This run uses the IHP SG13G2 PDK with a modified .lib file. The gates' delay, capacitance and power values were changed, so the results differ from those of the original IHP SG13G2. The other PDK files (.lef, .gds, wire RC) are unchanged.

--- src/rtl/sbox_seq_pkg.sv ---
// sbox_seq_pkg
//   Shared definitions for the byte-serial S-box word sequencer.
//   - seq_state_t : sequencer FSM states (IDLE, ISSUE, DRAIN, DONE)
//   - BYTE_W      : width of one substituted byte
//   - LUT_DEPTH   : number of entries in the shared S-box LUT
//   - SEL_W       : width of the LUT select bus derived from LUT_DEPTH
package sbox_seq_pkg;

    localparam int BYTE_W    = 8;
    localparam int LUT_DEPTH = 256;
    localparam int SEL_W     = $clog2(LUT_DEPTH);

    typedef enum logic [1:0] {
        IDLE,
        ISSUE,
        DRAIN,
        DONE
    } seq_state_t;

endpackage

--- src/rtl/sbox_word_seq.sv ---
// sbox_word_seq
//   Pushes a multi-byte word through the shared, registered S-box LUT one
//   byte per cycle and reassembles the substituted word. The LUT itself lives
//   outside this block so that other requesters can share it later.
//
//   Parameter
//     WORD_BYTES : bytes per word (>= 2)
//   Ports
//     CLK, RST             : clock, synchronous active-high reset
//     in_valid / in_ready  : upstream word handshake
//     in_word              : word to substitute, byte k = in_word[8k+7:8k]
//     in_rot               : rotate-left-by-one-byte request (RotWord)
//     out_valid / out_ready: downstream word handshake
//     out_word             : substituted word, stable while out_valid
//     busy                 : high whenever the sequencer is not IDLE
//     lut_sel, lut_en      : drive the LUT select and enable
//     lut_data             : LUT registered output (1-cycle read latency)
//
//   Build option
//     SBOX_SEQ_ROTWORD_EN : when defined, in_rot=1 at accept rotates the
//                           latched word left by 8 bits before substitution.
//                           When undefined, in_rot is ignored.
module sbox_word_seq
    import sbox_seq_pkg::*;
#(
    parameter int WORD_BYTES = 4
) (
    input  logic                         CLK,
    input  logic                         RST,
    input  logic                         in_valid,
    output logic                         in_ready,
    input  logic [BYTE_W*WORD_BYTES-1:0] in_word,
    input  logic                         in_rot,
    output logic                         out_valid,
    input  logic                         out_ready,
    output logic [BYTE_W*WORD_BYTES-1:0] out_word,
    output logic                         busy,
    output logic [SEL_W-1:0]             lut_sel,
    output logic                         lut_en,
    input  logic [BYTE_W-1:0]            lut_data
);

    localparam int              CNT_W = (WORD_BYTES > 1) ? $clog2(WORD_BYTES) : 1;
    localparam logic [CNT_W-1:0] LAST = CNT_W'(WORD_BYTES - 1);

    seq_state_t                         state;
    seq_state_t                         state_next;
    logic [CNT_W-1:0]                   cnt;
    logic [WORD_BYTES-1:0][BYTE_W-1:0]  word_q;
    logic [WORD_BYTES-1:0][BYTE_W-1:0]  result_q;
    logic [WORD_BYTES-1:0][BYTE_W-1:0]  accept_word;

    // Word presented for latching at accept time. With RotWord enabled the
    // top byte moves to byte 0, so it is the first one sent to the LUT.
`ifdef SBOX_SEQ_ROTWORD_EN
    assign accept_word = in_rot
        ? {in_word[BYTE_W*WORD_BYTES-BYTE_W-1:0],
           in_word[BYTE_W*WORD_BYTES-1:BYTE_W*WORD_BYTES-BYTE_W]}
        : in_word;
`else
    logic unused_rot;
    assign unused_rot  = in_rot;
    assign accept_word = in_word;
`endif

    // State, byte counter, latched word and result assembly. The LUT answers
    // one cycle after a byte is issued, so while issuing byte cnt we capture
    // the answer for byte cnt-1; the last answer arrives during DRAIN.
    always_ff @(posedge CLK) begin
        if (RST) begin
            state    <= IDLE;
            cnt      <= '0;
            word_q   <= '0;
            result_q <= '0;
        end else begin
            state <= state_next;
            case (state)
                IDLE: begin
                    if (in_valid) begin
                        word_q <= accept_word;
                        cnt    <= '0;
                    end
                end
                ISSUE: begin
                    if (cnt != '0) begin
                        result_q[cnt - CNT_W'(1)] <= lut_data;
                    end
                    if (cnt != LAST) begin
                        cnt <= cnt + CNT_W'(1);
                    end
                end
                DRAIN: begin
                    result_q[WORD_BYTES-1] <= lut_data;
                end
                default: begin
                end
            endcase
        end
    end

    // Next-state and per-state outputs; everything defaults to its idle value
    // so the LUT is only enabled and selected while issuing.
    always_comb begin
        state_next = state;
        in_ready   = 1'b0;
        out_valid  = 1'b0;
        lut_en     = 1'b0;
        lut_sel    = '0;
        case (state)
            IDLE: begin
                in_ready = 1'b1;
                if (in_valid) begin
                    state_next = ISSUE;
                end
            end
            ISSUE: begin
                lut_en  = 1'b1;
                lut_sel = word_q[cnt];
                if (cnt == LAST) begin
                    state_next = DRAIN;
                end
            end
            DRAIN: begin
                state_next = DONE;
            end
            DONE: begin
                out_valid = 1'b1;
                if (out_ready) begin
                    state_next = IDLE;
                end
            end
            default: begin
                state_next = IDLE;
            end
        endcase
    end

    assign busy     = (state != IDLE);
    assign out_word = result_q;

endmodule

--- config.mk ---
export PLATFORM = ihp-sg13g2
export DESIGN_NAME = sbox_word_seq
export DESIGN_NICKNAME = d
export VERILOG_FILES = /design/src/rtl/sbox_seq_pkg.sv /design/src/rtl/sbox_word_seq.sv
export SDC_FILE = /design/constraint.sdc
export NUM_CORES = 1
export LEC_CHECK = 0
export BUFFER_PORTS_ARGS = -buffer_cell sg13g2_buf_2
export CORE_MARGIN = 20
export CORE_UTILIZATION = 54
export DETAILED_ROUTE_END_ITERATION = 8
export LIB_FILES = /design/modified/sg13g2_stdcell_typ_1p20V_25C.lib
export PLACE_DENSITY = 0.86
export SLEW_MARGIN = 20
export SYNTH_ARGS = -nofsm -noshare
export SYNTH_HDL_FRONTEND = slang
export SYNTH_SLANG_ARGS = --single-unit
--- constraint.sdc ---
create_clock -name CLK -period 1.85 [get_ports CLK]
set_input_delay 0.4625 -clock CLK [delete_from_list [all_inputs] [get_ports CLK]]
set_output_delay 0.4625 -clock CLK [all_outputs]
set_load 0.02 [all_outputs]
--- ihp-sg13g2_excerpts/config.mk ---
# Some lines of ihp-sg13g2/config.mk
# A value set with ?= is a default, which the design's own settings replace.
export DONT_USE_CELLS += \
sg13g2_lgcp_1 \
sg13g2_sighold \
sg13g2_slgcp_1 \
sg13g2_dfrbp_2
export IO_PLACER_V ?= Metal2
export IO_PLACER_H ?= Metal3
export CORE_MARGIN ?= 17.5
export PLACE_DENSITY ?= 0.65
export MIN_ROUTING_LAYER    ?= Metal2
export MAX_ROUTING_LAYER    ?= Metal5
--- ihp-sg13g2_excerpts/tech.lef ---
# Some lines of ihp-sg13g2/lef/sg13g2_tech.lef
LAYER Metal2
  TYPE ROUTING ;
  DIRECTION VERTICAL ;
  PITCH 0.48 ;
  WIDTH 0.20 ;
END Metal2
LAYER Metal3
  TYPE ROUTING ;
  DIRECTION HORIZONTAL ;
  PITCH 0.42 ;
  WIDTH 0.20 ;
END Metal3
LAYER Metal4
  TYPE ROUTING ;
  DIRECTION VERTICAL ;
  PITCH 0.48 ;
  WIDTH 0.20 ;
END Metal4
LAYER Metal5
  TYPE ROUTING ;
  DIRECTION HORIZONTAL ;
  PITCH 0.42 ;
  WIDTH 0.20 ;
END Metal5
# Some lines of ihp-sg13g2/lef/sg13g2_stdcell.lef
SITE CoreSite
  CLASS CORE ;
  SIZE 0.48 BY 3.78 ;
END CoreSite
--- ihp-sg13g2_excerpts/setRC.tcl ---
# Some lines of ihp-sg13g2/setRC.tcl
# kohm/um and pF/um, for estimates until the routed wires are extracted.
set_layer_rc -layer Metal2 -resistance 2.53519E-03 -capacitance 1.69121E-04
set_layer_rc -layer Metal3 -resistance 1.54329E-03 -capacitance 1.82832E-04
set_layer_rc -layer Metal4 -resistance 6.31424E-04 -capacitance 1.66454E-04
set_layer_rc -layer Metal5 -resistance 6.84051E-04 -capacitance 8.57431E-05
set_wire_rc -signal -resistance 2.07259E-03 -capacitance 1.73072E-04
set_wire_rc -clock -resistance 2.48603E-03 -capacitance 1.44812E-04
--- ihp-sg13g2_excerpts/modified/cells.lib ---
/* Modified .lib (not the original IHP SG13G2 values) */
/* Excerpt of the modified library that the flow read. It holds, for a selection of cell families,
   the type with the most total area after synthesis of the first run. Some cells of the worst setup
   path after layout of the first run are included. Delay tables are given for some arcs of that
   path, cut to the rows and columns near its slews and loads. Where several tables fit an arc's
   edges, the slowest sets its delay; tables that set no delay on this path are left out. The other
   tables are samples, cut to their first index points. Everything else is left out. */
/* /design/modified/sg13g2_stdcell_typ_1p20V_25C.lib (modified) */
library (sg13g2_stdcell_typ_1p20V_25C) {
  delay_model : table_lookup;
  capacitive_load_unit (1,pf);
  leakage_power_unit : "1pW";
  time_unit : "1ns";
  voltage_unit : "1V";
  nom_voltage : 1.2;
  power_lut_template (POWER_7x7ds1) {
    variable_1 : input_transition_time;
    variable_2 : total_output_net_capacitance;
  }
  lu_table_template (TIMING_DELAY_7x7ds1) {
    variable_1 : input_net_transition;
    variable_2 : total_output_net_capacitance;
  }
  power_lut_template (passive_POWER_7x1ds1) {
    variable_1 : input_transition_time;
  }
  cell (sg13g2_a21oi_1) {
    area : 9.072;
    cell_leakage_power : 233.533;
    pin (Y) {
      direction : "output";
      function : "!((A1*A2)+B1)";
      timing () {
        related_pin : "A1";
        timing_sense : negative_unate;
        timing_type : combinational;
        cell_rise (TIMING_DELAY_7x7ds1) {
          index_1 ("0.0186, 0.0966, 0.174");
          index_2 ("0.001, 0.0234");
          values ( \
            "0.0530085, 0.201934", \
            "0.082092, 0.238613", \
            "0.0980124, 0.269451" \
          );
        }
      }
      internal_power () {
        related_pin : "B1";
        rise_power (POWER_7x7ds1) {
          index_1 ("0.0186, 0.0966, 0.174");
          index_2 ("0.001, 0.0234, 0.039");
          values ( \
            "0.00255754, 0.00306783, 0.00302076", \
            "0.00248975, 0.00278401, 0.00283879", \
            "0.00266538, 0.00269671, 0.00276457" \
          );
        }
      }
    }
    pin (A1) {
      direction : "input";
      capacitance : 0.00304406;
    }
    pin (A2) {
      direction : "input";
      capacitance : 0.00307998;
    }
    pin (B1) {
      direction : "input";
      capacitance : 0.00290707;
    }
  }
  cell (sg13g2_and2_1) {
    area : 9.072;
    cell_leakage_power : 181.645;
    pin (X) {
      direction : "output";
      function : "(A*B)";
    }
    pin (A) {
      direction : "input";
      capacitance : 0.00315277;
    }
    pin (B) {
      direction : "input";
      capacitance : 0.00314479;
    }
  }
  cell (sg13g2_and2_2) {
    area : 10.8864;
    pin (X) {
      direction : "output";
      function : "(A*B)";
      timing () {
        related_pin : "A";
        timing_sense : positive_unate;
        timing_type : combinational;
        cell_fall (TIMING_DELAY_7x7ds1) {
          index_1 ("0.0186, 0.0966");
          index_2 ("0.001, 0.0468");
          values ( \
            "0.0857558, 0.164569", \
            "0.132683, 0.212794" \
          );
        }
      }
    }
    pin (A) {
      direction : "input";
      capacitance : 0.00314791;
    }
    pin (B) {
      direction : "input";
      capacitance : 0.00316599;
    }
  }
  cell (sg13g2_buf_8) {
    area : 23.5872;
    cell_leakage_power : 955.912;
    pin (X) {
      direction : "output";
      function : "A";
      timing () {
        related_pin : "A";
        timing_sense : positive_unate;
        timing_type : combinational;
        cell_rise (TIMING_DELAY_7x7ds1) {
          index_1 ("0.0186, 0.0966");
          index_2 ("0.001, 0.1872, 0.312");
          values ( \
            "0.0832469, 0.191779, 0.257141", \
            "0.139581, 0.249866, 0.315005" \
          );
        }
        cell_fall (TIMING_DELAY_7x7ds1) {
          index_1 ("0.0186, 0.0966");
          index_2 ("0.001, 0.1872");
          values ( \
            "0.0939308, 0.19159", \
            "0.149295, 0.248757" \
          );
        }
      }
    }
    pin (A) {
      direction : "input";
      capacitance : 0.00890841;
    }
  }
  cell (sg13g2_dfrbpq_1) {
    area : 48.9888;
    cell_leakage_power : 607.514;
    pin (Q) {
      direction : "output";
      function : "IQ";
    }
    pin (CLK) {
      direction : "input";
      capacitance : 0.00293586;
      internal_power () {
        rise_power (passive_POWER_7x1ds1) {
          index_1 ("0.0186, 0.0966, 0.174");
          values ( \
            "0.0125934, 0.012153, 0.0121831" \
          );
        }
      }
    }
    pin (D) {
      direction : "input";
      capacitance : 0.0015048;
    }
    pin (RESET_B) {
      direction : "input";
      capacitance : 0.00539186;
    }
    ff (IQ,IQN) {
      clear : "RESET_B'";
      clocked_on : "CLK";
      next_state : "D";
    }
  }
  cell (sg13g2_dfrbpq_2) {
    area : 50.8032;
    pin (Q) {
      direction : "output";
      function : "IQ";
      timing () {
        related_pin : "CLK";
        timing_sense : non_unate;
        timing_type : rising_edge;
        cell_rise (TIMING_DELAY_7x7ds1) {
          index_1 ("0.0186, 0.0966");
          index_2 ("0.001, 0.0468");
          values ( \
            "0.212698, 0.303841", \
            "0.260386, 0.351517" \
          );
        }
      }
    }
    pin (CLK) {
      direction : "input";
      capacitance : 0.0029458;
    }
    pin (D) {
      direction : "input";
      capacitance : 0.00150868;
    }
    pin (RESET_B) {
      direction : "input";
      capacitance : 0.00543856;
    }
    ff (IQ,IQN) {
      clear : "RESET_B'";
      clocked_on : "CLK";
      next_state : "D";
    }
  }
  cell (sg13g2_inv_8) {
    area : 18.144;
    cell_leakage_power : 816.161;
    pin (Y) {
      direction : "output";
      function : "!(A)";
      timing () {
        related_pin : "A";
        timing_sense : negative_unate;
        timing_type : combinational;
        cell_rise (TIMING_DELAY_7x7ds1) {
          index_1 ("0.0186, 0.0966");
          index_2 ("0.001, 0.1872");
          values ( \
            "0.0282538, 0.146406", \
            "0.0519858, 0.219736" \
          );
        }
      }
    }
    pin (A) {
      direction : "input";
      capacitance : 0.0334515;
    }
  }
  cell (sg13g2_mux2_1) {
    area : 18.144;
    cell_leakage_power : 335.021;
    pin (X) {
      direction : "output";
      function : "(!S*A0)+(S*A1)";
      internal_power () {
        related_pin : "S";
        rise_power (POWER_7x7ds1) {
          index_1 ("0.0186, 0.0966, 0.174");
          index_2 ("0.001, 0.0234");
          values ( \
            "0.0115275, 0.0120109", \
            "0.0114115, 0.0118703", \
            "0.0113719, 0.0117408" \
          );
        }
      }
    }
    pin (A0) {
      direction : "input";
      capacitance : 0.00311422;
    }
    pin (A1) {
      direction : "input";
      capacitance : 0.00323076;
    }
    pin (S) {
      direction : "input";
      capacitance : 0.00565635;
    }
  }
  cell (sg13g2_mux4_1) {
    area : 38.1024;
    pin (X) {
      direction : "output";
      function : "(A0*(!S0*!S1))+(A1*(S0*!S1))+(A2*(!S0*S1))+(A3*(S0*S1))";
      timing () {
        related_pin : "S0";
        timing_sense : negative_unate;
        timing_type : combinational;
        when : "(A2 * !A3 * S1)";
        cell_fall (TIMING_DELAY_7x7ds1) {
          index_1 ("0.0186, 0.0966, 0.174");
          index_2 ("0.001, 0.0234");
          values ( \
            "0.204577, 0.289568", \
            "0.246149, 0.330993", \
            "0.272669, 0.35742" \
          );
        }
      }
    }
    pin (A0) {
      direction : "input";
      capacitance : 0.00311629;
    }
    pin (A1) {
      direction : "input";
      capacitance : 0.00309091;
    }
    pin (A2) {
      direction : "input";
      capacitance : 0.00311478;
    }
    pin (A3) {
      direction : "input";
      capacitance : 0.00318395;
    }
    pin (S0) {
      direction : "input";
      capacitance : 0.00923863;
    }
    pin (S1) {
      direction : "input";
      capacitance : 0.00562022;
    }
  }
  cell (sg13g2_nand3_1) {
    area : 9.072;
    cell_leakage_power : 100.263;
    pin (Y) {
      direction : "output";
      function : "!(A*B*C)";
      timing () {
        related_pin : "A";
        timing_sense : negative_unate;
        timing_type : combinational;
        cell_rise (TIMING_DELAY_7x7ds1) {
          index_1 ("0.0186, 0.0966");
          index_2 ("0.001, 0.0234, 0.039");
          values ( \
            "0.0281805, 0.0983259, 0.145889", \
            "0.0542236, 0.145605, 0.194697" \
          );
        }
      }
    }
    pin (A) {
      direction : "input";
      capacitance : 0.00357091;
    }
    pin (B) {
      direction : "input";
      capacitance : 0.00373177;
    }
    pin (C) {
      direction : "input";
      capacitance : 0.00369417;
    }
  }
  cell (sg13g2_nor2b_1) {
    area : 9.072;
    cell_leakage_power : 276.147;
    pin (Y) {
      direction : "output";
      function : "!(A+!B_N)";
      timing () {
        related_pin : "A";
        timing_sense : negative_unate;
        timing_type : combinational;
        cell_rise (TIMING_DELAY_7x7ds1) {
          index_1 ("0.0186, 0.0966");
          index_2 ("0.001, 0.0234");
          values ( \
            "0.0543959, 0.258856", \
            "0.0897113, 0.313174" \
          );
        }
      }
    }
    pin (A) {
      direction : "input";
      capacitance : 0.00306965;
    }
    pin (B_N) {
      direction : "input";
      capacitance : 0.00237923;
    }
  }
  cell (sg13g2_o21ai_1) {
    area : 9.072;
    cell_leakage_power : 154.501;
    pin (Y) {
      direction : "output";
      function : "!((A1+A2)*B1)";
      timing () {
        related_pin : "A1";
        timing_sense : negative_unate;
        timing_type : combinational;
        cell_rise (TIMING_DELAY_7x7ds1) {
          index_1 ("0.0186, 0.0966, 0.174");
          index_2 ("0.001, 0.0234, 0.039");
          values ( \
            "0.0962518, 0.322023, 0.476617", \
            "0.137302, 0.368686, 0.523688", \
            "0.163993, 0.408622, 0.564191" \
          );
        }
      }
    }
    pin (A1) {
      direction : "input";
      capacitance : 0.00492246;
    }
    pin (A2) {
      direction : "input";
      capacitance : 0.00487728;
    }
    pin (B1) {
      direction : "input";
      capacitance : 0.00468606;
    }
  }
  cell (sg13g2_or2_1) {
    area : 9.072;
    cell_leakage_power : 134.427;
    pin (X) {
      direction : "output";
      function : "(A+B)";
      timing () {
        related_pin : "A";
        timing_sense : positive_unate;
        timing_type : combinational;
        cell_rise (TIMING_DELAY_7x7ds1) {
          index_1 ("0.0186, 0.0966");
          index_2 ("0.001, 0.0234, 0.039");
          values ( \
            "0.0546757, 0.118671, 0.160801", \
            "0.0907245, 0.155227, 0.197409" \
          );
        }
      }
    }
    pin (A) {
      direction : "input";
      capacitance : 0.00308594;
    }
    pin (B) {
      direction : "input";
      capacitance : 0.0028714;
    }
  }
  cell (sg13g2_tiehi) {
    area : 7.2576;
    cell_leakage_power : 114.39;
    pin (L_HI) {
      direction : "output";
      function : "1";
    }
  }
}
Results with the modified .lib:
* Word-level counts from Yosys, hierarchy flattened
Index checks and enable logic that the tools add are counted.
W data, S select, Z words.
** Word-level totals
- Bits in registers :: 68
- Input port bits :: 45
- Output and inout bits :: 44
- Word-level logic and storage cells :: 54
** Cells by class
- Add/subtract/negate cells :: 2
- Order comparisons :: 3
- Equality and inequality tests :: 10
- Multiplexer cells :: 18
- Reductions and logical operators :: 11
** Operators by type and width (count)
- $bwmux W32 :: 1
- $mux W32 :: 1
- $mux W8 :: 3
- $bmux W8 S2 :: 1
- $demux W8 S2 :: 1
- $pmux W8 S2 :: 1
- $ne A2 B2 Y1 const B :: 6
- $mux W2 :: 5
- $pmux W2 S4 :: 1
- $reduce_bool A2 Y1 :: 4
- $eq A2 B2 Y1 const B :: 3
- $lt A2 B3 Y1 const B :: 2
- $reduce_and A2 Y1 :: 3
- $reduce_and A3 Y1 :: 2
- $pmux W2 S2 :: 1
- $mux W1 :: 3
- $add A2 B1 Y2 const B :: 1
- $eq A2 B1 Y1 const B :: 1
- $ge A2 B1 Y1 const B :: 1
- $logic_not A2 Y1 :: 1
- $sub A2 B1 Y2 const B :: 1
- $logic_and A1 B1 Y1 :: 1

* Logic depth before layout (Yosys ltp)
Gate-level depths: netlist of the first run.
- Depth after elaboration :: 8
- Depth in mapped cells :: 7
- Depth with buffers taken out :: 4

* Worst setup path before layout of the first run
Ideal clock, no wire load.
- Path type :: register to output
- From :: reg state[0]
- To :: out lut_sel[0]
- Arrival time :: 1035 ps
- Required time :: 1387 ps
- Setup slack :: 352 ps
- Cell stages (with the launch flop) :: 4
- Path buffers :: 1
- Path through :: dfrbpq_1 > nor2b_2 > buf_2 > and2_1
** On the way
- Cells in the longest elaborated chain, start to end :: 2
** Ends and longest elaborated chain
- from (decl) :: line sbox_word_seq.sv:46 : seq_state_t state;
- from (signal assigned) :: line sbox_word_seq.sv:76 : state <= state_next;
- $eq A2 B1 Y1 :: line sbox_word_seq.sv:109 : case (state)
- $mux W8 :: line sbox_word_seq.sv:109
- to (decl) :: line sbox_word_seq.sv:38 : output logic [SEL_W-1:0] lut_sel,
No other way between the ends.

* Final worst setup path of the first run
- From :: reg cnt[0]
- To :: out lut_sel[7]
** On the way
- Cells in the longest elaborated chain, start to end :: 3
** Ends and longest elaborated chain
- from (decl) :: line sbox_word_seq.sv:48 : logic [CNT_W-1:0] cnt;
- from (signal assigned) :: line sbox_word_seq.sv:89 : cnt <= cnt + CNT_W'(1);
- $bmux W8 S2 :: line sbox_word_seq.sv:118 : lut_sel = word_q[cnt];
- $mux W8 (not written as such) :: line sbox_word_seq.sv:118
- $mux W8 :: line sbox_word_seq.sv:109
No other way between the ends. The select of a mux whose other input is x is not followed.

* Cells and area after synthesis of the first run, for the excerpt's cell types
** Instances and area
- dfrbpq_1 :: count 68, area 3331.2 um^2
- mux2_1 :: count 24, area 435.5 um^2
- a21oi_1 :: count 43, area 390.1 um^2
- mux4_1 :: count 8, area 304.8 um^2
- nand3_1 :: count 33, area 299.4 um^2
- o21ai_1 :: count 33, area 299.4 um^2
- nor2b_1 :: count 32, area 290.3 um^2
- buf_8 :: count 6, area 141.5 um^2
- and2_1 :: count 9, area 81.6 um^2
- inv_8 :: count 1, area 18.1 um^2
- or2_1 :: count 2, area 18.1 um^2
- tiehi :: count 1, area 7.3 um^2
- other types (15) :: count 56, area 508.0 um^2
- total :: count 316, area 6125.4 um^2

* Cell delays on the worst setup path of the routed design of the first run
Loads are pin plus wire capacitance. Wire resistance can move a delay away from a plain table lookup.
** Launch
- Path type :: register to output
- Launch clock arrival :: 0.5308 ns
** Arc by arc
- dfrbpq_2 :: timing arc CLK -> Q, edge in and out rise -> rise, input wire delay 0.0000 ns, input transition 0.0545 ns, fanout 3, output load 0.0230 pF, cell delay 0.2783 ns
- buf_8 :: timing arc A -> X, edge in and out rise -> rise, input wire delay 0.0001 ns, input transition 0.0741 ns, fanout 6, output load 0.0742 pF, cell delay 0.1657 ns
- mux4_1 :: timing arc S0 -> X, edge in and out rise -> fall, input wire delay 0.0009 ns, input transition 0.0746 ns, fanout 1, output load 0.0084 pF, cell delay 0.2624 ns
- and2_2 :: timing arc A -> X, edge in and out fall -> fall, input wire delay 0.0001 ns, input transition 0.0559 ns, fanout 1, output load 0.0138 pF, cell delay 0.1303 ns
- buf_8 :: timing arc A -> X, edge in and out fall -> fall, input wire delay 0.0002 ns, input transition 0.0446 ns, fanout 1, output load 0.0227 pF, cell delay 0.1238 ns
** End of the path
- Arrival time :: 1.4929 ns
- Required time :: 1.3875 ns
- Setup slack :: -0.1054 ns

Results with the modified .lib:
==> results.toml, run 1 <==
[layout]
fill_cells = 450
finish.instance_area_um2 = 8279
layout_common_cells = "97 x buf_2, 68 x tiehi, 64 x dfrbpq_1"
syn_to_final_growth_pct = 35.16
nets = 558
n_antenna_cell = 0
drive_above_1_share_pct = 29.25
final_cells = 523
mostFrequentLayoutCell = "buf_2"
finalCoreUtilization_pct = 76.47

[grt]
grt_max_degree = 17
grtUsageTotal_pct = 8.375
use_metal4_pct = 0.1504
grt_pass1_vias = 2841
grt_pass1_wl_um = 19680
grt_use_metal2_pct = 23.25
top_usage_layer = "Metal2"
grtUsagemetal3_pct = 11.58
gr-total-overflow = 0
antenna_found_initial = 0

[sta]
max_freq_mhz = 511.4
drv_fanout = 1
fin_ws_ps = -105.4
setup_viol = 9
worst_pin_slew_ps = 317.8
min_period_over_period_pct = 105.7
hold_viol_final = 0
rsz0062_at_grt = "true"
hold_slack_ps = 151.8
fin_worst_skew_ps = 5.193
slew_violations = 0
finalCriticalPeriod_ps = 1955
maxSlewHeadroom_pct = 87.32

[min_path]
hold_depth = 3
worstHoldPathType = "primary input to flip-flop"
holdPathEnd = "word_q[11]"
worstHoldStart = "in_word[11]"

[synthesis]
synth.area.top_cells = "dfrbpq_1 54%, mux2_1 7.1%, a21oi_1 6.4%"
ys_seq_area_share_pct = 54.38
synth-seq-cells = 68
synth_largest_area_cell = "dfrbpq_1"
yosys_warnings = 1
syn-cell-area_um2 = 6125
synth_cell_types = 27
postSynthAreaPerCell_um2 = 19.38
synth_top_area_share_pct = 54.38
syn_inst = 316

[worst_setup_path]
r2r_slack_ps = 100
crit_type = "flip-flop to primary output"
crit_fanout = 6
start_kind = "flip-flop"
reg2reg_depth = 7
r2r_start = "state[0]"
worstPathRequired_ps = 1390
reg2reg_to = "out_word[18]"
crit_arrival_ps = 1490
end_kind = "primary output"

[floorplan]
rows = 27
tap_cells = 0
dieArea_um2 = 21460
die_w_um = 146.5
ios = 89
initial_core_util_pct = 56.58
core_region_area_um2 = 10830
die_height_um = 146.5

[clocking]
clock-root-buffer = "buf_4"
clk_path_buf_depth = 2
cts_tree = "built"
htree_levels = 4
cts.sinks = 68
insertion_delay_ps = 530
path_clk_slew_ps = 60
numCtsBuffers = 17

[job]
maxCapViolations = 0

[placement]
portBuffers = 87
place_congestion = 0.5494
place_area_um2 = 7406
dp.final_hpwl_um = 10100
dpl.cell_count = 481
place_ws_ps = 146.7

[detailed_routing]
vias = 2844
dr.pass1.iters = 4
vias_per_cell = 5.438
drcViolationCount = 0
wl_per_cell_um = 25.20
drt_iter0_drc = 179
totalWireLength_um = 13180
ant_nets = 0

[power_and_ir_drop]
ir_worst_vdd_mv = 7.681
leakagePower_nw = 372.7
power-per-cell-area_nw_per_um2 = 546.6

[outcome]
violations = "fanout limit, setup timing"
status = "finished, violations left"
-- final cells by class --
| class | count | area (um^2) | area share (%) |
|---|---|---|---|
| Multi-Input combinational cell | 213 | 2393 | 28.91 |
| Sequential cell | 68 | 3339 | 40.32 |
| Tie cell | 68 | 493.5 | 5.961 |
| Timing Repair Buffer | 141 | 1511 | 18.26 |
| Clock buffer | 29 | 500.8 | 6.049 |
| Inverter | 4 | 41.73 | 0.5041 |
-- timing repair --
| action | CTS | global route |
|---|---|---|
| hold buffers | 0 | 0 |
| pin swaps | 5 | 2 |
| setup buffers | 5 | 8 |
| gates resized for setup | 22 | 14 |
| setup endpoints to repair | 12 | 12 |
-- worst max-delay path, cell delays in order (launching register included) --
cell	delay [ps]
dfrbpq_2	280
buf_8	170
mux4_1	260
and2_2	130
buf_8	120
-- registers in the layout, indices dropped and copies added, names as in the netlist --
signal and count:
word_q 32, cnt 2, out_word 32, state 2
-- kinds of logic (layout without fill, tap and decap cells) --
family	Yosys count	count (layout)	synth area share, %
flops	68	68	54.38
other cells	1	68	0.1185
buf+inv	34	174	6.665
mux	32	32	12.09
compound gates	78	78	11.70
simple gates	103	103	15.05
-- worst max-delay path by stage --
stage | start | endpoint | slack [ps] | depth (start not counted)
2_1_floorplan | state[0] | lut_sel[0] | 350 | 3
3_3_place_gp | state[0] | lut_sel[6] | 180 | 4
3_5_place_dp | state[0] | lut_sel[2] | 150 | 4
4_1_cts | cnt[0] | lut_sel[7] | -150 | 4
5_1_grt | cnt[0] | lut_sel[7] | -200 | 4
6_report | cnt[0] | lut_sel[7] | -110 | 4
-- layer usage --
layer,wire [um],part of all wire [%]
Metal2,7536,57
Metal4,442,3.4
Metal3,5202,39
Metal5,0,0
-- cells in the mapped netlist, drive strengths merged --
library cell / number
inv: 4
nand3: 33
mux2: 24
or2: 2
nor2: 3
nand2: 17
nor3: 2
o21ai: 33
mux4: 8
a21o: 1
dfrbpq: 68
tiehi: 1
nand2b: 2
a21oi: 43
nand3b: 1
a221oi: 1
nor2b: 34
and2: 9
buf: 30
-- per-stage QoR --
step | power (mW) | TNS [ps]
after CTS | 4.511 | -1023
after floorplan | 2.588 | 0
after global routing | 4.638 | -1582
after global placement | 2.678 | 0
final | 4.526 | -739.5
after detailed placement | 2.687 | 0
-- report_power, final --
group	internal, mW	total [mW]	switching [mW]
Sequential	2.32	2.34	0.0204
Combinational	0.218	0.377	0.159
Clock	1.39	1.81	0.421
Total	3.93	4.53	0.600
No activity file was read; power rests on OpenSTA's default activity.
==> inputs of run 2 (changes only) <==
Settings changed: CORE_UTILIZATION 54 to 50, PLACE_DENSITY 0.86 to 0.8.
Results with the modified .lib:
==> run 2 against run 1 <==
Clock power hardly changed. Worst hold slack improved by 2.9 ps. The run still ends with fanout limit, setup timing unresolved. Highest routed layer is now Metal5. Total power decreased by 0.26%. Via count grew 0.63%. Cell area down 0.88%. Sequential share of layout area rose by 0.36 points. Non-clock buffer count decreased by 4. Setup slack better by 7.3 ps. Global-route usage down 0.32 points. Routed wire length shrank 1.3%. Sequential power barely moved.
==> results.toml, run 2 (synthesized netlist as in run 1, its figures left out) <==
[clocking]
clk_path_buf_depth = 2
cts_tree = "built"
path_clk_slew_ps = 60
hold_buffers = 0
insertion_delay_ps = 540
numCtsBuffers = 17
clock-root-buffer = "buf_4"
cts.sinks = 68
htree_levels = 4

[grt]
grt_max_degree = 17
grt_pass1_vias = 2875
antenna_found_initial = 0
gr-total-overflow = 0
grt_pass1_wl_um = 19730
grtUsageTotal_pct = 8.056

[layout]
syn_to_final_growth_pct = 33.98
n_antenna_cell = 0
layout_common_cells = "101 x buf_2, 68 x tiehi, 64 x dfrbpq_1"
fill_cells = 539
mostFrequentLayoutCell = "buf_2"
drive_above_1_share_pct = 29.48
nets = 554
finish.instance_area_um2 = 8207

[sta]
drv_fanout = 1
max_freq_mhz = 513.3
worst_pin_slew_ps = 315.8
rsz0062_at_grt = "true"
min_period_over_period_pct = 105.3
fin_ws_ps = -98.08
maxSlewHeadroom_pct = 87.41
setup_viol = 8
fin_worst_skew_ps = 9.433
finalCriticalPeriod_ps = 1948
slew_violations = 0
hold_viol_final = 0

[outcome]
violations = "fanout limit, setup timing"
status = "finished, violations left"

[worst_setup_path]
start_kind = "flip-flop"
r2r_start = "state[0]"
slowest_delay_ps = 290
worstPathRequired_ps = 1390
crit_arrival_ps = 1490
crit_fanout = 7
reg2reg_depth = 7
worst_path_max_delay_cell = "dfrbpq_2"
r2r_slack_ps = 110
end_kind = "primary output"
path_cells = "buf_16 -> mux4_1 -> and2_2 -> buf_8"
crit_type = "flip-flop to primary output"
reg2reg_to = "out_word[20]"

[detailed_routing]
wl_per_cell_um = 25.08
vias_per_cell = 5.514
drcViolationCount = 0
ant_nets = 0
vias = 2862
drt_iter0_drc = 191
dr.pass1.iters = 4
totalWireLength_um = 13010

[min_path]
holdPathEnd = "word_q[24]"
worstHoldPathType = "primary input to flip-flop"
hold_depth = 3
worstHoldStart = "in_word[24]"

[job]
maxCapViolations = 0

[placement]
place_ws_ps = 158.0
dp.final_hpwl_um = 9991
portBuffers = 87
place_area_um2 = 7421
place_congestion = 0.5483

[floorplan]
die_w_um = 150.7
tap_cells = 0
ios = 89
die_height_um = 150.7
rows = 28
dieArea_um2 = 22710
core_region_area_um2 = 11680
initial_core_util_pct = 52.42

[power_and_ir_drop]
seqPwrFrac_pct = 51.8
leakagePower_nw = 480.0
switching_power_uw = 597.1
p_int_mw = 3.916
power-per-cell-area_nw_per_um2 = 550.1
power_frac_clock_pct = 40.2
ir_worst_vdd_mv = 16.29
swShare_pct = 13.23
combPwrFrac_pct = 8.0
[run 2: cell count changes in the layout (fill, tap and decap cells not counted), sizes merged]
cell	change
buf	-4
[run 2: repair_timing]
| action | in CTS | in global routing |
|---|---|---|
| setup endpoints to repair | 12 | 22 |
| pin swaps | 2 | 1 |
| resized for setup | 22 | 6 |
| setup buffers | 6 | 2 |
[run 2: metal layers]
metal	vias to the layer above	routed length, um	global-route usage [%]
Metal4	2	637	0.1651
Metal3	103	5064	11.34
Metal5	-	34	0
Metal1	1500	-	-
Metal2	1257	7278	22.02
[run 2: power by group through the flow]
stage | combinational (mW) | clock [mW] | sequential (mW)
after floorplan | 0.215 | 0 | 2.37
after global placement | 0.302 | 0 | 2.38
after detailed placement | 0.307 | 0 | 2.38
after CTS | 0.349 | 1.84 | 2.34
after global routing | 0.385 | 1.91 | 2.34
final | 0.362 | 1.81 | 2.34
[run 2: how the worst max path moves through the flow]
stage | from | end | slack, ps
4_1_cts | cnt[0] | lut_sel[6] | -120
3_3_place_gp | state[0] | lut_sel[6] | 170
6_report | cnt[0] | lut_sel[1] | -100
5_1_grt | cnt[0] | lut_sel[4] | -180
2_1_floorplan | state[0] | lut_sel[0] | 350
3_5_place_dp | state[0] | lut_sel[6] | 160
[run 2: final cells by class]
cell class	instances	area, um^2	share of cell area [%]
Sequential cell	68	3339	40.68
Multi-Input combinational cell	213	2391	29.14
Timing Repair Buffer	137	1444	17.60
Clock buffer	29	500.8	6.102
Tie cell	68	493.5	6.014
Inverter	4	38.10	0.4643
[run 2: critical path, delay by kind of cell (launching register included)]
kind	cells	cell delay [ps]
flip-flops	1	290
multiplexers	1	240
AND/OR/NAND/NOR	1	130
buffers and inverters	2	290
[run 2: per-stage QoR]
step	std cells	TNS (ps)	hold WS [ps]	utilization (%)	total power [mW]
detailed placement	483	0	364.2	63.51	2.685
finish	519	-687.1	154.7	70.23	4.514
global route	519	-1441	110.2	70.23	4.635
global placement	483	0	359.7	63.51	2.678
CTS	518	-905.9	137.4	69.71	4.524
floorplan	383	0	382.9	-	2.588
==> inputs of run 3 (changes only) <==
Settings changed: BUFFER_PORTS_ARGS -buffer_cell sg13g2_buf_2 to unset, DONT_BUFFER_PORTS set to 1, MAX_ROUTING_LAYER set to Metal4, PLACE_DENSITY 0.8 to 0.72.
Results with the modified .lib:
==> run 3 against run 2 <==
The flow finishes with violations (hold timing, fanout limit, setup timing). Worst hold slack worse by 160 ps. First-iteration DRC count down 47%. Final cell count down 19%. Via count down 16%. Die area unchanged. Utilization down 8.1 points. Routed wire length down 9.0%. Register-to-register slack better by 80 ps. Fmax up 2.4%. Setup slack better by 46 ps. Non-clock buffer count down 97. Clock-buffer cell count unchanged. Highest routed layer is now Metal4.
==> results.toml, run 3 (synthesized netlist as in run 1, its figures left out) <==
[detailed_routing]
dr.pass1.iters = 4
vias_per_cell = 5.720
vias = 2414
wl_per_cell_um = 28.06
totalWireLength_um = 11840
ant_nets = 0
drcViolationCount = 0
drt_iter0_drc = 101

[grt]
grt_pass1_wl_um = 17550
grtUsageTotal_pct = 10.08
grt_max_degree = 77
antenna_found_initial = 0
grt_use_metal2_pct = 18.30
use_metal4_pct = 0.1032
top_usage_layer = "Metal2"
gr-total-overflow = 0
grt_pass1_vias = 2526
grtUsagemetal3_pct = 11.43

[power_and_ir_drop]
switching_power_uw = 565.4
power_frac_clock_pct = 41.2
power-per-cell-area_nw_per_um2 = 608.6
p_int_mw = 3.853
ir_worst_vdd_mv = 8.218
swShare_pct = 12.79
leakagePower_nw = 586.5
seqPwrFrac_pct = 53.0
power.total_mw = 4.419
combPwrFrac_pct = 5.8

[floorplan]
die_height_um = 150.7
rows = 28
tap_cells = 0
die_w_um = 150.7
ios = 89
initial_core_util_pct = 52.42
dieArea_um2 = 22710
core_region_area_um2 = 11680

[worst_setup_path]
crit_type = "flip-flop to primary output"
worstPathRequired_ps = 1390
path_cells = "nor2b_2 -> buf_8 -> and2_2"
crit_arrival_ps = 1440
slowest_delay_ps = 270
worst_path_max_delay_cell = "dfrbpq_2"
end_kind = "primary output"
start_kind = "flip-flop"
crit_fanout = 8

[layout]
drive_above_1_share_pct = 14.69
fill_cells = 563
multi_input_area_um2 = 2399
syn_to_final_growth_pct = 18.54
finalCoreUtilization_pct = 62.14
ff_latch_area_um2 = 3339
layout_common_cells = "68 x tiehi, 64 x dfrbpq_1, 43 x a21oi_1"
mostFrequentLayoutCell = "tiehi"
nets = 457
finish.instance_area_um2 = 7261
n_antenna_cell = 0

[clocking]
htree_levels = 4
clk_path_buf_depth = 2
cts.sinks = 68
path_clk_slew_ps = 60
cts_tree = "built"
insertion_delay_ps = 540
clock-root-buffer = "buf_4"
numCtsBuffers = 17

[sta]
worst_pin_slew_ps = 386.9
min_period_over_period_pct = 102.8
fin_ws_ps = -52.27
setup_viol = 8
rsz0062_at_grt = "true"
drv_fanout = 1
finalCriticalPeriod_ps = 1902
hold_slack_ps = -7.132
max_freq_mhz = 525.7
fin_worst_skew_ps = 4.370
maxSlewHeadroom_pct = 84.57
hold_viol_final = 7
slew_violations = 0

[placement]
place_congestion = 0.6663
dp.final_hpwl_um = 8633
place_ws_ps = 146.8
place_area_um2 = 6483
portBuffers = 0

[outcome]
violations = "hold timing, fanout limit, setup timing"
status = "finished, violations left"

[job]
maxCapViolations = 0

[min_path]
worstHoldPathType = "primary input to flip-flop"
## run 3: path summary, 6_finish.rpt
check                   from  depth (start not counted)           end  slack (ps)
setup / recovery    state[0]                          3    lut_sel[4]         -50
hold / removal           RST                          1        cnt[0]          -7
hold reg to reg   word_q[15]                          2    word_q[15]         410
setup reg to reg    state[0]                          6  out_word[19]         190
## run 3: power by group through the flow
| stage | Clock, mW | Sequential [mW] | Combinational (mW) |
|---|---|---|---|
| global placement | 0 | 2.38 | 0.202 |
| detailed placement | 0 | 2.38 | 0.204 |
| finish | 1.82 | 2.34 | 0.256 |
| global route | 1.90 | 2.34 | 0.274 |
| CTS | 1.84 | 2.34 | 0.235 |
| floorplan | 0 | 2.37 | 0.215 |
## run 3: final cells by class
| cell class | count | share of cell area (%) |
|---|---|---|
| flip-flops and latches | 68 | 45.98 |
| repair buffers | 40 | 6.772 |
| tie cells | 68 | 6.797 |
| inverters | 4 | 0.5247 |
| clock buffers | 29 | 6.897 |
| multi-input cells | 213 | 33.03 |
## run 3: through the flow
stage / TNS (ps) / std cells
finish: -329.3 / 422
global route: -1047 / 422
CTS: -468.6 / 419
detailed placement: 0 / 378
global placement: 0 / 378
floorplan: 0 / 383
## run 3: repair_timing
action                                  4_1_cts  5_1_grt
hold endpoints to repair                      0        4
endpoints found under the setup margin       12       11
resized for setup                            23        4
hold buffers                                  0        3
pin swaps                                     4        4
setup buffers                                12        0
## run 3: worst max-delay path, delay by kind of cell (launching register included)
kind / cells / cell delay, ps
AND/OR/NAND/NOR: 2 / 430
flip-flops: 1 / 270
buffers and inverters: 1 / 210
## run 3: layer usage
metal   vias up  routed length (um)
Metal2     1094                6544
Metal1     1300                   -
Metal4        0                 143
Metal5        -                   0
Metal3       20                5155
